### config.mk
export PLATFORM = ihp-sg13g2
export DESIGN_NAME = cdc_bus_tx_flat
export DESIGN_NICKNAME = d
export VERILOG_FILES = /design/src/rtl/cdc_bus_tx_if.sv /design/src/rtl/cdc_bus_tx.sv /design/src/flat_wrapper.sv
export SDC_FILE = /design/constraint.sdc
export NUM_CORES = 1
export LEC_CHECK = 0
export BUFFER_PORTS_ARGS = -buffer_cell sg13g2_buf_1
export CAP_MARGIN = 5
export CORE_MARGIN = 20
export CORE_UTILIZATION = 54
export DETAILED_ROUTE_END_ITERATION = 8
export HOLD_SLACK_MARGIN = 0.03
export PLACE_DENSITY = 0.81
export SLEW_MARGIN = 10
export SYNTH_ARGS = -nofsm -noshare
export SYNTH_HDL_FRONTEND = slang
export SYNTH_SLANG_ARGS = --single-unit
### constraint.sdc
create_clock -name clk -period 1.3 [get_ports clk]
set_input_delay 0.195 -clock clk [delete_from_list [all_inputs] [get_ports clk]]
set_output_delay 0.195 -clock clk [all_outputs]
set_load 0.05 [all_outputs]
### src/rtl/cdc_bus_tx_if.sv
// Bus bundle for cdc_bus_tx: source-side valid/ready word intake
// plus the toggle-handshake link toward the far clock domain.
interface cdc_bus_tx_if #(
  parameter int N = 8
);
  logic         in_valid;
  logic [N-1:0] in_data;
  logic         in_ready;
  logic [N-1:0] tx_data;
  logic         tx_req;
  logic         rx_ack;
  logic         done;
  logic         err;
  logic [15:0]  xfer_count;

  modport slave (
    input  in_valid, in_data, rx_ack,
    output in_ready, tx_data, tx_req,
    output done, err, xfer_count
  );

  modport master (
    output in_valid, in_data, rx_ack,
    input  in_ready, tx_data, tx_req,
    input  done, err, xfer_count
  );
endinterface

### src/rtl/cdc_bus_tx.sv
// Toggle-handshake bus transmitter: holds a word stable on tx_data
// and flips tx_req, then waits for the synchronized rx_ack to match.
module cdc_bus_tx #(
  parameter int N           = 8,
  parameter int SYNC_STAGES = 2,
  parameter int TIMEOUT     = 1000
) (
  input  logic        clk,
  input  logic        rst,
  cdc_bus_tx_if.slave bus
);
  localparam int WW = $clog2(TIMEOUT + 1) + 1;

  typedef enum logic {
    IDLE,
    WAIT_ACK
  } state_t;

  state_t                 state_q, state_d;
  logic [SYNC_STAGES-1:0] sync_q, sync_d;
  logic [N-1:0]           tx_data_q, tx_data_d;
  logic                   tx_req_q, tx_req_d;
  logic                   done_q, done_d;
  logic                   err_q, err_d;
  logic [15:0]            cnt_q, cnt_d;
  logic [WW-1:0]          wait_q, wait_d;
  logic                   ack_s;
  logic                   timeout_hit;

  assign ack_s = sync_q[SYNC_STAGES-1];
  assign sync_d = {sync_q[SYNC_STAGES-2:0], bus.rx_ack};

  // Wait counter saturates, so the flag stays asserted once reached.
  assign timeout_hit = (TIMEOUT > 0) &&
                       (wait_q >= WW'(TIMEOUT));

  always_comb begin
    state_d   = state_q;
    tx_data_d = tx_data_q;
    tx_req_d  = tx_req_q;
    done_d    = 1'b0;
    err_d     = err_q;
    cnt_d     = cnt_q;
    wait_d    = wait_q;
    unique case (state_q)
      IDLE: begin
        if (ack_s != tx_req_q)
          err_d = 1'b1;
        if (bus.in_valid) begin
          tx_data_d = bus.in_data;
          tx_req_d  = ~tx_req_q;
          wait_d    = '0;
          state_d   = WAIT_ACK;
        end
      end
      WAIT_ACK: begin
        if (wait_q != '1)
          wait_d = wait_q + 1'b1;
        if (timeout_hit)
          err_d = 1'b1;
        if (ack_s == tx_req_q) begin
          state_d = IDLE;
          done_d  = 1'b1;
          cnt_d   = cnt_q + 16'd1;
        end
      end
      default: state_d = IDLE;
    endcase
  end

  always_ff @(posedge clk or posedge rst) begin
    if (rst) begin
      state_q   <= IDLE;
      sync_q    <= '0;
      tx_data_q <= '0;
      tx_req_q  <= 1'b0;
      done_q    <= 1'b0;
      err_q     <= 1'b0;
      cnt_q     <= '0;
      wait_q    <= '0;
    end else begin
      state_q   <= state_d;
      sync_q    <= sync_d;
      tx_data_q <= tx_data_d;
      tx_req_q  <= tx_req_d;
      done_q    <= done_d;
      err_q     <= err_d;
      cnt_q     <= cnt_d;
      wait_q    <= wait_d;
    end
  end

  assign bus.in_ready   = (state_q == IDLE);
  assign bus.tx_data    = tx_data_q;
  assign bus.tx_req     = tx_req_q;
  assign bus.done       = done_q;
  assign bus.err        = err_q;
  assign bus.xfer_count = cnt_q;
endmodule

### src/flat_wrapper.sv
// flat-port wrapper written by rule: the top's interface ports become plain ports
module cdc_bus_tx_flat 
#(
  parameter int N           = 8,
  parameter int SYNC_STAGES = 2,
  parameter int TIMEOUT     = 1000
)
  (clk, rst, bus_in_valid, bus_in_data, bus_rx_ack, bus_in_ready, bus_tx_data, bus_tx_req, bus_done, bus_err, bus_xfer_count);
  cdc_bus_tx_if #(.N(N)) bus_i ();
  input  logic clk;
  input  logic rst;
  input wire logic [$bits(bus_i.in_valid)-1:0] bus_in_valid;
  input wire logic [$bits(bus_i.in_data)-1:0] bus_in_data;
  input wire logic [$bits(bus_i.rx_ack)-1:0] bus_rx_ack;
  output wire logic [$bits(bus_i.in_ready)-1:0] bus_in_ready;
  output wire logic [$bits(bus_i.tx_data)-1:0] bus_tx_data;
  output wire logic [$bits(bus_i.tx_req)-1:0] bus_tx_req;
  output wire logic [$bits(bus_i.done)-1:0] bus_done;
  output wire logic [$bits(bus_i.err)-1:0] bus_err;
  output wire logic [$bits(bus_i.xfer_count)-1:0] bus_xfer_count;
  assign bus_i.in_valid = bus_in_valid;
  assign bus_i.in_data = bus_in_data;
  assign bus_i.rx_ack = bus_rx_ack;
  assign bus_in_ready = bus_i.in_ready;
  assign bus_tx_data = bus_i.tx_data;
  assign bus_tx_req = bus_i.tx_req;
  assign bus_done = bus_i.done;
  assign bus_err = bus_i.err;
  assign bus_xfer_count = bus_i.xfer_count;
  cdc_bus_tx #(.N(N), .SYNC_STAGES(SYNC_STAGES), .TIMEOUT(TIMEOUT)) u_core (.clk(clk), .rst(rst), .bus(bus_i));
endmodule
Yosys cells after proc, flatten, opt, wreduce, memory -nomap -nowiden
Index checks and enable logic that the tools add are counted.
{"block": "word_totals", "reg_bits": 41, "input_bits": 12, "out_inout_bits": 28, "elab_cells": 35}
{"block": "op_classes", "add_sub_neg": 2, "magnitude_cmp": 1, "n_eq_ne": 7, "muxes": 11, "n_bitwise": 2, "n_reduce_logical": 4}
{"cell": "11-bit two-way mux", "count": 2}
{"cell": "11-bit case mux with 2 select lines", "count": 1}
{"cell": "16-bit by 1-bit adder with 16-bit output (second input constant)", "count": 1}
{"cell": "11-bit by 1-bit adder with 11-bit output (second input constant)", "count": 1}
{"cell": "11-bit by 10-bit greater-or-equal comparator with 1-bit output (second input constant)", "count": 1}
{"cell": "11-bit != test (second input constant)", "count": 1}
{"cell": "2-bit AND reduction", "count": 4}
{"cell": "1-bit two-way mux", "count": 6}
{"cell": "2-bit != test (second input constant)", "count": 3}
{"cell": "1-bit case mux with 2 select lines", "count": 2}
{"cell": "2-bit by 1-bit != test with 1-bit output (second input constant)", "count": 1}
{"cell": "1-bit inverter", "count": 2}
{"cell": "1-bit == test", "count": 1}
{"cell": "1-bit != test", "count": 1}

Longest topological paths before layout
Gate-level depths: netlist of run 1.
{"block": "depth", "ltp_word": 3, "mapped_depth": 5, "ltp_nobuf": 4}

Worst setup path after synthesis of run 1
No wires, ideal clock.
{"block": "synth_timing", "path_type": "flip-flop to flip-flop", "startpoint": "reg u_core.cnt_q[0], in the netlist u_core.bus.xfer_count[0]", "endpoint": "reg u_core.cnt_q[15], in the netlist u_core.bus.xfer_count[15]", "setup_time_ns": 0.129, "arrival_time_ns": 1.095, "required_time_ns": 1.171, "setup_slack_ns": 0.076, "path_stages_with_launch": 5, "path_buffers": 0, "synth_period_minus_slack_ns": 1.224, "cell_sequence": "dfrbpq_1 nand4_1 nor4_2 nand4_1 xnor2_1"}
{"block": "synth_via", "elab_chain_cells": 1}
{"element": "from (decl)", "line": "cdc_bus_tx.sv:25", "source": "logic [15:0] cnt_q, cnt_d;"}
{"element": "from (signal assigned)", "line": "cdc_bus_tx.sv:88", "source": "cnt_q <= cnt_d;"}
{"element": "16-bit by 1-bit adder with 16-bit output", "line": "cdc_bus_tx.sv:64", "source": "cnt_d = cnt_q + 16'd1;"}
Every way passes these cells.
A chain may end at the register's enable or synchronous reset.

Worst setup path after layout of run 1
{"block": "layout_timing", "startpoint": "reg u_core.cnt_q[1], in the netlist u_core.bus.xfer_count[1]", "endpoint": "reg u_core.cnt_q[15], in the netlist u_core.bus.xfer_count[15]"}
Same word-level chain as after synthesis.

==> summary.txt, run 1 <==
Critical path
  • Worst Path Buf+Inv: 1
  • CP top delay family: simple AND/OR/NAND/NOR gates
  • CP peak stage delay: about 0.23 ns
  • Cell repeated most along the worst path: nand4_1
  • Data arrival time of the critical path: 1.25 ns
  • Setup CP Type: flip-flop to flip-flop
  • CP endpoint kind: flip-flop
  • Crit start category: flip-flop
  • Cells along the critical path: nand4_1 -> buf_4 -> nor4_2 -> nand4_1 -> xnor2_1
  • Worst Path Max Fanout: 5
  • Required time of the critical path: 1.41 ns
  • CP max-delay cell: dfrbpq_1

Floorplanning
  • TAP cells: 0
  • Core footprint: 0.00552 mm²
  • Die area: 0.0138 mm²
  • FP Rows: 19
  • Die width: 117 µm
  • Boundary pin count: 40
  • Die height: 117 µm
  • Starting Density: 0.586

Outcome
  • Outcome: finished clean

Synthesis
  • Average size of a mapped cell: 20.7 µm²
  • Cell taking the most area after synthesis: dfrbpq_1
  • Area share of the largest cell type after synthesis: 0.622
  • Library cells used by synthesis: 25
  • Post-Syn Area: 0.00323 mm²
  • Synth area leaders: dfrbpq_1 (62%), mux2_1 (6.2%), xnor2_1 (4.9%), xor2_1 (3.1%), nand2_1 (2.9%)
  • Syn_nets: 168
  • Ys Warns: 1
  • Register bit total from synthesis: 41
  • Post-synthesis instance total: 156
  • Post-synthesis sequential area ratio: 0.622
  • Primary FF master, synth: dfrbpq_1

Cells and area
  • Cell Count, Final, Fillers Out: 221
  • P&R area growth vs syn: 17.5%
  • Sequential Area: 0.00201 mm²
  • # diodes: 0
  • Fillers: 258
  • Fin util: 0.688
  • Share of cells above drive strength 1: 0.0724
  • Multi-input gate area: 0.00115 mm²
  • Fin nets: 228

Drt
  • Total vias in the final route: roughly 1300
  • Initial DRT Pass Iterations: 4
  • WL final: 5.29 mm
  • Post-route ant nets: 0
  • Detailed Route Iter0 Violations: between 90 and 100
  • Drt wl/cell: 23.9 µm
  • DRC: 0
  • Via/cell ratio: 5.95

STA
  • Setup TNS: 0 ns
  • Final period utilization: 0.877
  • Max-fanout violation count: 0
  • Final Slew Violations: 0
  • Worst Clk Skew: 0.00395 ns
  • Min Tclk post-route: 1.14 ns
  • Fmax: 877 MHz
  • Relative max-transition margin: 0.883
  • Final Hold Fails: 0
  • Setup slack after layout: around 0.16 ns
  • Final setup violation count: 0
  • Measured slew at the worst slew-check pin: 0.293 ns
  • RSZ-0062 raised after global routing: no

GRT
  • Initial antenna violation count: 0
  • Vias in the first global route: about 1400
  • First-pass GRT wire length: 8.34 mm
  • Pin count of the biggest net entering global routing: 9
  • GRT Util Overall: 0.0548
  • Global route total overflow: 0

CTS
  • CTS clk-pin slew, worst paths: 0.04 ns
  • CTS Buf Count: 9
  • Clock tree from TritonCTS: built
  • Clock buffer depth: 2
  • Post-cts sizing count: 0
  • Clock Latency Late Sink: 0.22 ns
  • CTS Root Cell: buf_4
  • CTS H-tree lvls: 3
  • CTS Sinks: 41

Placed design
  • Dpl cells: 203
  • Port Buffers: 39
  • GP Congestion: between 0.5 and 0.6
  • DP Worst Slack: 0.0578 ns
  • Post-DP HPWL: 4.16 mm

Min path
  • HP Class: primary input to flip-flop

Power and ir drop
  • Static leakage: 129 nW
  • VDD IR max: ~11 mV
  • PwrDens: between 1000 and 1500 mW/mm²

Run
  • Max Cap Violations: 0
-- worst register-to-register path: cells and delay by family (launching register included) --
kind | cells | stage delay [ns]
xor+xnor | 1 | 0.12
buf+inv | 1 | 0.11
flops | 1 | 0.23
simple gates | 3 | 0.57
-- flip-flops by register name, summed over array words and instances, names as in the netlist --
register	count
u_core.bus.tx_data	8
u_core.bus.err	1
u_core.sync_q	2
u_core.bus.tx_req	1
u_core.bus.xfer_count	16
u_core.state_q	1
u_core.bus.done	1
u_core.wait_q	11
-- synth_stat cells (2+ instances only) --
cell type   n
nor3_1      3
nand3_1     6
dfrbpq_1   41
o21ai_1     7
and2_1      2
buf_1       2
or3_1       2
and3_1      3
inv_1      11
nand4_1     7
xnor2_1    11
mux2_1     11
a21oi_1     8
nand2_1    13
nor2b_1     2
a22oi_1     3
nor2_1     10
xor2_1      7
-- per-stage QoR --
step | hold slack, ns | power, mW | instance area, µm²
floorplan | 0.184 | 3.10 | 3230
global placement | 0.190 | 3.36 | 3590
detailed placement | 0.192 | 3.40 | 3590
CTS | 0.0394 | 3.95 | 3760
global route | 0.146 | 4.09 | 3790
finish | 0.158 | 3.93 | 3790
-- layout by cell type, fill, tap and decap left out, types with 2 or more instances in the layout --
cell type,count
buf_4,10
nor3_1,3
and3_1,3
dfrbpq_1,41
or3_1,2
nand2_1,13
inv_1,18
nor2b_1,2
mux2_1,11
xor2_1,7
nand4_1,7
nor2_1,10
buf_2,4
and2_1,2
a22oi_1,3
o21ai_1,7
a21oi_1,8
xnor2_1,11
buf_1,44
nand3_1,6
-- metal layers --
metal,wire (µm),up-vias,part of all wire,global-route usage
Metal1,-,698,-,-
Metal2,2900,594,0.55,0.143
Metal3,2310,22,0.44,0.0835
Metal4,73,0,0.014,0
Metal5,0,-,0,0
-- cell families (layout without fill, tap and decap cells) --
kind of cell    count (synthesis)  count (layout)  share of synthesized area
simple gates                   55              55                      0.160
flops                          41              41                      0.622
compound gates                 18              18                     0.0522
xor+xnor                       18              18                     0.0809
buf+inv                        13              78                     0.0230
mux                            11              11                     0.0618
-- repair_timing --
item / 4_1_cts / 5_1_grt
hold buffers: 0 / 1
endpoints found under the setup margin: 0 / 4
setup buffers: 0 / 1
hold endpoints to repair: 0 / 1
-- path summary, 6_finish.rpt --
path / to / cells past startpoint / start / slack, ns
max: u_core.bus.xfer_count[15]$_DFFE_PP0P_ / 5 / u_core.bus.xfer_count[1]$_DFFE_PP0P_ / 0.16
min: u_core.bus.tx_data[5]$_DFFE_PP0P_ / 2 / bus_in_data[5] / 0.16
max reg2reg: u_core.bus.xfer_count[15]$_DFFE_PP0P_ / 5 / u_core.bus.xfer_count[1]$_DFFE_PP0P_ / 0.16
min reg2reg: u_core.sync_q[1]$_DFF_PP0_ / 0 / u_core.sync_q[0]$_DFF_PP0_ / 0.21
max in group asynchronous: u_core.bus.xfer_count[0]$_DFFE_PP0P_ / 4 / rst / 0.68
min in group asynchronous: u_core.bus.tx_data[6]$_DFFE_PP0P_ / 2 / rst / 0.34
-- layout make-up --
| class | instances | area share |
|---|---|---|
| repair buffers | 51 | 0.108 |
| flip-flops and latches | 41 | 0.529 |
| clock buffers | 9 | 0.0344 |
| multi-input cells | 102 | 0.302 |
| inverters | 11 | 0.0158 |
| clock inverters | 7 | 0.0100 |
-- report_power, final --
group	switching (mW)	total, mW	internal (mW)
Sequential	0.185	2.34	2.16
Combinational	0.723	1.03	0.312
Clock	0.281	0.552	0.270
Total	1.19	3.93	2.74
No activity file was read; power rests on OpenSTA's default activity.
==> inputs of run 2 (changes only) <==
--- a/config.mk
+++ b/config.mk
@@ -8,11 +8,12 @@
 export BUFFER_PORTS_ARGS = -buffer_cell sg13g2_buf_1
 export CAP_MARGIN = 5
 export CORE_MARGIN = 20
-export CORE_UTILIZATION = 54
+export CORE_UTILIZATION = 50
 export DETAILED_ROUTE_END_ITERATION = 8
 export HOLD_SLACK_MARGIN = 0.03
-export PLACE_DENSITY = 0.81
+export PLACE_DENSITY = 0.76
 export SLEW_MARGIN = 10
 export SYNTH_ARGS = -nofsm -noshare
 export SYNTH_HDL_FRONTEND = slang
 export SYNTH_SLANG_ARGS = --single-unit
+export TNS_END_PERCENT = 100
==> summary.txt, run 2 (same netlist as run 1, synthesis figures left out) <==
Critical path
  • Reg2reg setup slack: ~0.12 ns
  • Worst Path Buf+Inv: 0
  • Crit start category: flip-flop
  • Required time of the critical path: 1.41 ns
  • Critical R2R Launch: u_core.state_q$_DFF_PP0_
  • CP peak stage delay: approximately 0.32 ns
  • Worst Path Max Fanout: 7
  • CP max-delay cell: nor4_1
  • Setup CP Type: flip-flop to flip-flop
  • Critical Path Source: u_core.state_q$_DFF_PP0_
  • CP top delay family: simple AND/OR/NAND/NOR gates
  • Cells along the critical path: nand4_1 -> nor4_1 -> nand3_1 -> xnor2_1
  • Data arrival time of the critical path: 1.29 ns
  • CP endpoint kind: flip-flop

STA
  • Measured slew at the worst slew-check pin: 0.311 ns
  • Final setup violation count: 0
  • Final Slew Violations: 0
  • Final Hold Fails: 0
  • Worst Clk Skew: approximately 0.0054 ns
  • RSZ-0062 raised after global routing: no
  • Setup slack after layout: approximately 0.12 ns
  • Min Tclk post-route: between 1 and 1.5 ns
  • Fmax: 844 MHz
  • Relative max-transition margin: 0.876
  • Setup TNS: 0 ns
  • Max-fanout violation count: 0
  • Final period utilization: 0.911

Drt
  • Detailed Route Iter0 Violations: 138
  • Post-route ant nets: 0
  • WL final: 5.47 mm
  • Drt wl/cell: 25.1 µm
  • Total vias in the final route: 1289
  • DRC: 0
  • Via/cell ratio: ~5.9
  • Initial DRT Pass Iterations: 4

Cells and area
  • Share of cells above drive strength 1: 0.0688
  • Max reg flops: 16
  • Most frequent cells in the layout: buf_1 (43), dfrbpq_1 (41), inv_1 (18), nand2_1 (13)
  • P&R area growth vs syn: 16.0%
  • Fin util: 0.618
  • Fin nets: 225
  • Most common cell after layout, fill and taps aside: buf_1
  • # diodes: 0

Power and ir drop
  • VDD IR max: 5.19 mV
  • Static leakage: approximately 160 nW
  • PwrDens: 1050 mW/mm²

CTS
  • Post-cts sizing count: 0
  • CTS Root Cell: buf_4
  • Clock tree from TritonCTS: built
  • Post-CTS setup buffer count: 0
  • Hold_buf cts: 0
  • CTS clk-pin slew, worst paths: 0.05 ns
  • CTS H-tree lvls: 3
  • Clock Latency Late Sink: 0.22 ns
  • CTS Buf Count: 9
  • CTS Sinks: 41
  • Clock buffer depth: 2

Floorplanning
  • Boundary pin count: 40
  • Core footprint: 0.00606 mm²
  • Starting Density: 0.533
  • Die area: 0.0145 mm²
  • Die width: ~120 µm
  • FP Rows: 20
  • TAP cells: 0
  • Die height: 120 µm

GRT
  • GRT Util Overall: 0.0556
  • Vias in the first global route: 1293
  • Global route total overflow: 0
  • First-pass GRT wire length: 8.55 mm
  • Initial antenna violation count: 0
  • Pin count of the biggest net entering global routing: 9

Min path
  • HP Class: primary input to flip-flop
  • Min-delay src: bus_rx_ack

Outcome
  • Outcome: finished clean

Placed design
  • GP Congestion: 0.487
  • Post-DP HPWL: between 4 and 5 mm
  • DP Worst Slack: 0.130 ns
  • Port Buffers: 39

Run
  • Max Cap Violations: 0
run 2: changes by cell type in the layout (fill, tap and decap cells not counted):
cell	delta
buf_1	-1
dlygate4sd3_1	-1
buf_8	-1
run 2: power breakdown:
part	internal, mW	total (mW)	switching (mW)
clock network	0.270	0.560	0.290
registers	2.16	2.33	0.174
logic	0.305	1.04	0.731
total	2.73	3.93	1.19
run 2: final cells by class:
type,count,area (µm²)
flip-flops and latches,41,2010
clock buffers,9,131
inverters,11,59.9
repair buffers,48,363
clock inverters,7,38.1
multi-input cells,102,1150
fillers,314,2310
run 2: per-stage QoR:
step / instances / instance area, µm² / hold WS (ns) / total power [mW]
final: 218 / 3750 / 0.0516 / 3.93
after global routing: 218 / 3750 / 0.0308 / 4.10
after CTS: 218 / 3750 / 0.0447 / 3.96
after detailed placement: 202 / 3580 / 0.187 / 3.39
after global placement: 202 / 3580 / 0.185 / 3.36
after floorplan: 156 / 3230 / 0.184 / 3.10
run 2: final timing paths:
| path | end | cells past startpoint |
|---|---|---|
| hold reg to reg | u_core.sync_q[1]$_DFF_PP0_ | 0 |
| setup / recovery | u_core.bus.xfer_count[10]$_DFFE_PP0P_ | 4 |
| max in group asynchronous | u_core.bus.xfer_count[4]$_DFFE_PP0P_ | 4 |
| hold / removal | u_core.sync_q[0]$_DFF_PP0_ | 1 |
| setup reg to reg | u_core.bus.xfer_count[10]$_DFFE_PP0P_ | 4 |
| min in group asynchronous | u_core.bus.tx_data[0]$_DFFE_PP0P_ | 2 |
run 2: metal layers:
metal   vias to the layer above  part of all wire  track usage  wire length (µm)
Metal1                      688                 -            -                 -
Metal2                      578              0.53        0.141              2890
Metal3                       23              0.46       0.0881              2500
Metal4                        0             0.016            0                85
Metal5                        -                 0            0                 0
==> inputs of run 3 (changes only) <==
--- a/config.mk
+++ b/config.mk
@@ -8,10 +8,10 @@
 export BUFFER_PORTS_ARGS = -buffer_cell sg13g2_buf_1
 export CAP_MARGIN = 5
 export CORE_MARGIN = 20
-export CORE_UTILIZATION = 50
+export CORE_UTILIZATION = 58
 export DETAILED_ROUTE_END_ITERATION = 8
 export HOLD_SLACK_MARGIN = 0.03
-export PLACE_DENSITY = 0.76
+export PLACE_DENSITY = 0.86
 export SLEW_MARGIN = 10
 export SYNTH_ARGS = -nofsm -noshare
 export SYNTH_HDL_FRONTEND = slang
==> constraint.sdc (replaced) <==
create_clock -name clk -period 1.5 [get_ports clk]
set_input_delay 0.225 -clock clk [delete_from_list [all_inputs] [get_ports clk]]
set_output_delay 0.225 -clock clk [all_outputs]
set_load 0.05 [all_outputs]
==> summary.txt, run 3 (same netlist as run 1, synthesis figures left out) <==
Critical path
  • Worst Path Buf+Inv: 4
  • Data arrival time of the critical path: 1.11 ns
  • Cells along the critical path: buf_1 -> buf_1 -> inv_1 -> buf_1
  • CP endpoint kind: primary output
  • CP peak stage delay: 0.25 ns
  • Worst Path Max Fanout: 6
  • CP max-delay cell: dfrbpq_1
  • Required time of the critical path: 1.27 ns
  • Cell repeated most along the worst path: buf_1
  • Crit start category: flip-flop
  • Setup CP Type: flip-flop to primary output
  • CP top delay family: buffers and inverters

Drt
  • Total vias in the final route: ~1400
  • DRC: 0
  • Drt wl/cell: between 20 and 30 µm
  • Initial DRT Pass Iterations: 4
  • Post-route ant nets: 0
  • Via/cell ratio: 6.27
  • Detailed Route Iter0 Violations: slightly below 90
  • WL final: between 5 and 6 mm

Floorplanning
  • Die height: 115 µm
  • FP Rows: 19
  • Die area: 0.0131 mm²
  • Starting Density: 0.604
  • TAP cells: 0
  • Boundary pin count: 40
  • Core footprint: approximately 0.0053 mm²
  • Die width: 115 µm

Placed design
  • GP Congestion: 0.496
  • Cell Area, Placed: 0.00357 mm²
  • Post-DP HPWL: 4.50 mm
  • Port Buffers: 39

CTS
  • CTS Root Cell: buf_4
  • Hold_buf cts: 0
  • CTS Buf Count: 9
  • CTS Sinks: 41
  • Clock tree from TritonCTS: built
  • Post-CTS setup buffer count: 0
  • Clock buffer depth: 2
  • CTS H-tree lvls: 3
  • CTS clk-pin slew, worst paths: 0.05 ns
  • Post-cts sizing count: 0
  • Clock Latency Late Sink: 0.22 ns

Cells and area
  • Share of cells above drive strength 1: 0.0505
  • Max reg flops: 16
  • # diodes: 0
  • Most frequent cells in the layout: buf_1 (47), dfrbpq_1 (41), inv_1 (18), nand2_1 (13)
  • Final instance area: 0.00373 mm²
  • Most common cell after layout, fill and taps aside: buf_1
  • Fin nets: 225
  • Fin util: 0.699
  • P&R area growth vs syn: 15.6%

GRT
  • Grt peak-use layer: Metal2
  • Grt Metal2 use: 0.180
  • Initial antenna violation count: 0
  • GRT Util Overall: 0.0649
  • Global-route track usage on Metal3: 0.0891
  • Pin count of the biggest net entering global routing: 9
  • First-pass GRT wire length: 8.92 mm
  • Metal4 usage: 0.00300
  • Global route total overflow: 0
  • Vias in the first global route: 1360

Run
  • Max Cap Violations: 0

STA
  • Final Slew Violations: 0
  • RSZ-0062 raised after global routing: no
  • Measured slew at the worst slew-check pin: ~0.34 ns
  • Fmax: 750 MHz
  • Worst Clk Skew: 0.00496 ns
  • Min Tclk post-route: 1.33 ns
  • Setup TNS: 0 ns
  • Final period utilization: 0.889
  • Max-fanout violation count: 0
  • Final Hold Fails: 0
  • Final setup violation count: 0
  • Relative max-transition margin: 0.865

Power and ir drop
  • VDD IR max: 5.75 mV
  • Power Total: 3.41 mW
  • PwrDens: 914 mW/mm²
  • Static leakage: between 100 and 150 nW

Min path
  • HP Class: primary input to flip-flop

Outcome
  • Outcome: finished clean
## run 3: cell count changes in the layout (fill, tap and decap cells not counted)
cell / before / now
buf_4: 10 / 9
buf_2: 4 / 1
buf_1: 43 / 47
## run 3: per-layer routing
layer	part of all wire	wire length [µm]
Metal5	0	0
Metal4	0.054	310
Metal3	0.40	2300
Metal2	0.55	3150
## run 3: worst paths after layout
check	end	cells after the start	slack, ns	start
min in group asynchronous	u_core.bus.xfer_count[7]$_DFFE_PP0P_	2	0.31	rst
max in group asynchronous	u_core.wait_q[6]$_DFFE_PP0P_	4	0.80	rst
min	u_core.sync_q[0]$_DFF_PP0_	1	0.08	bus_rx_ack
max reg2reg	u_core.wait_q[7]$_DFFE_PP0P_	6	0.21	u_core.state_q$_DFF_PP0_
min reg2reg	u_core.sync_q[1]$_DFF_PP0_	0	0.20	u_core.sync_q[0]$_DFF_PP0_
max	bus_in_ready	4	0.17	u_core.state_q$_DFF_PP0_
## run 3: report_power, final
group | switching, mW | internal, mW | total, mW
sequential | 0.164 | 1.87 | 2.03
combinational | 0.637 | 0.261 | 0.897
clock | 0.247 | 0.234 | 0.482
total | 1.05 | 2.36 | 3.41
## run 3: metrics by stage
stage	setup slack (ns)	std cells	hold slack, ns
after global routing	0.0860	218	0.0603
after floorplan	0.276	156	0.184
after detailed placement	0.275	202	0.190
final	0.166	218	0.0823
after CTS	0.171	218	0.0737
after global placement	0.346	202	0.184
## run 3: cell type report
| type | count | area (µm²) |
|---|---|---|
| timing repair buffer | 48 | 350 |
| inverter | 11 | 59.9 |
| sequential | 41 | 2010 |
| multi-input combinational | 102 | 1150 |
| clock inverter | 7 | 38.1 |
| fill | 228 | 1610 |
| clock buffer | 9 | 131 |
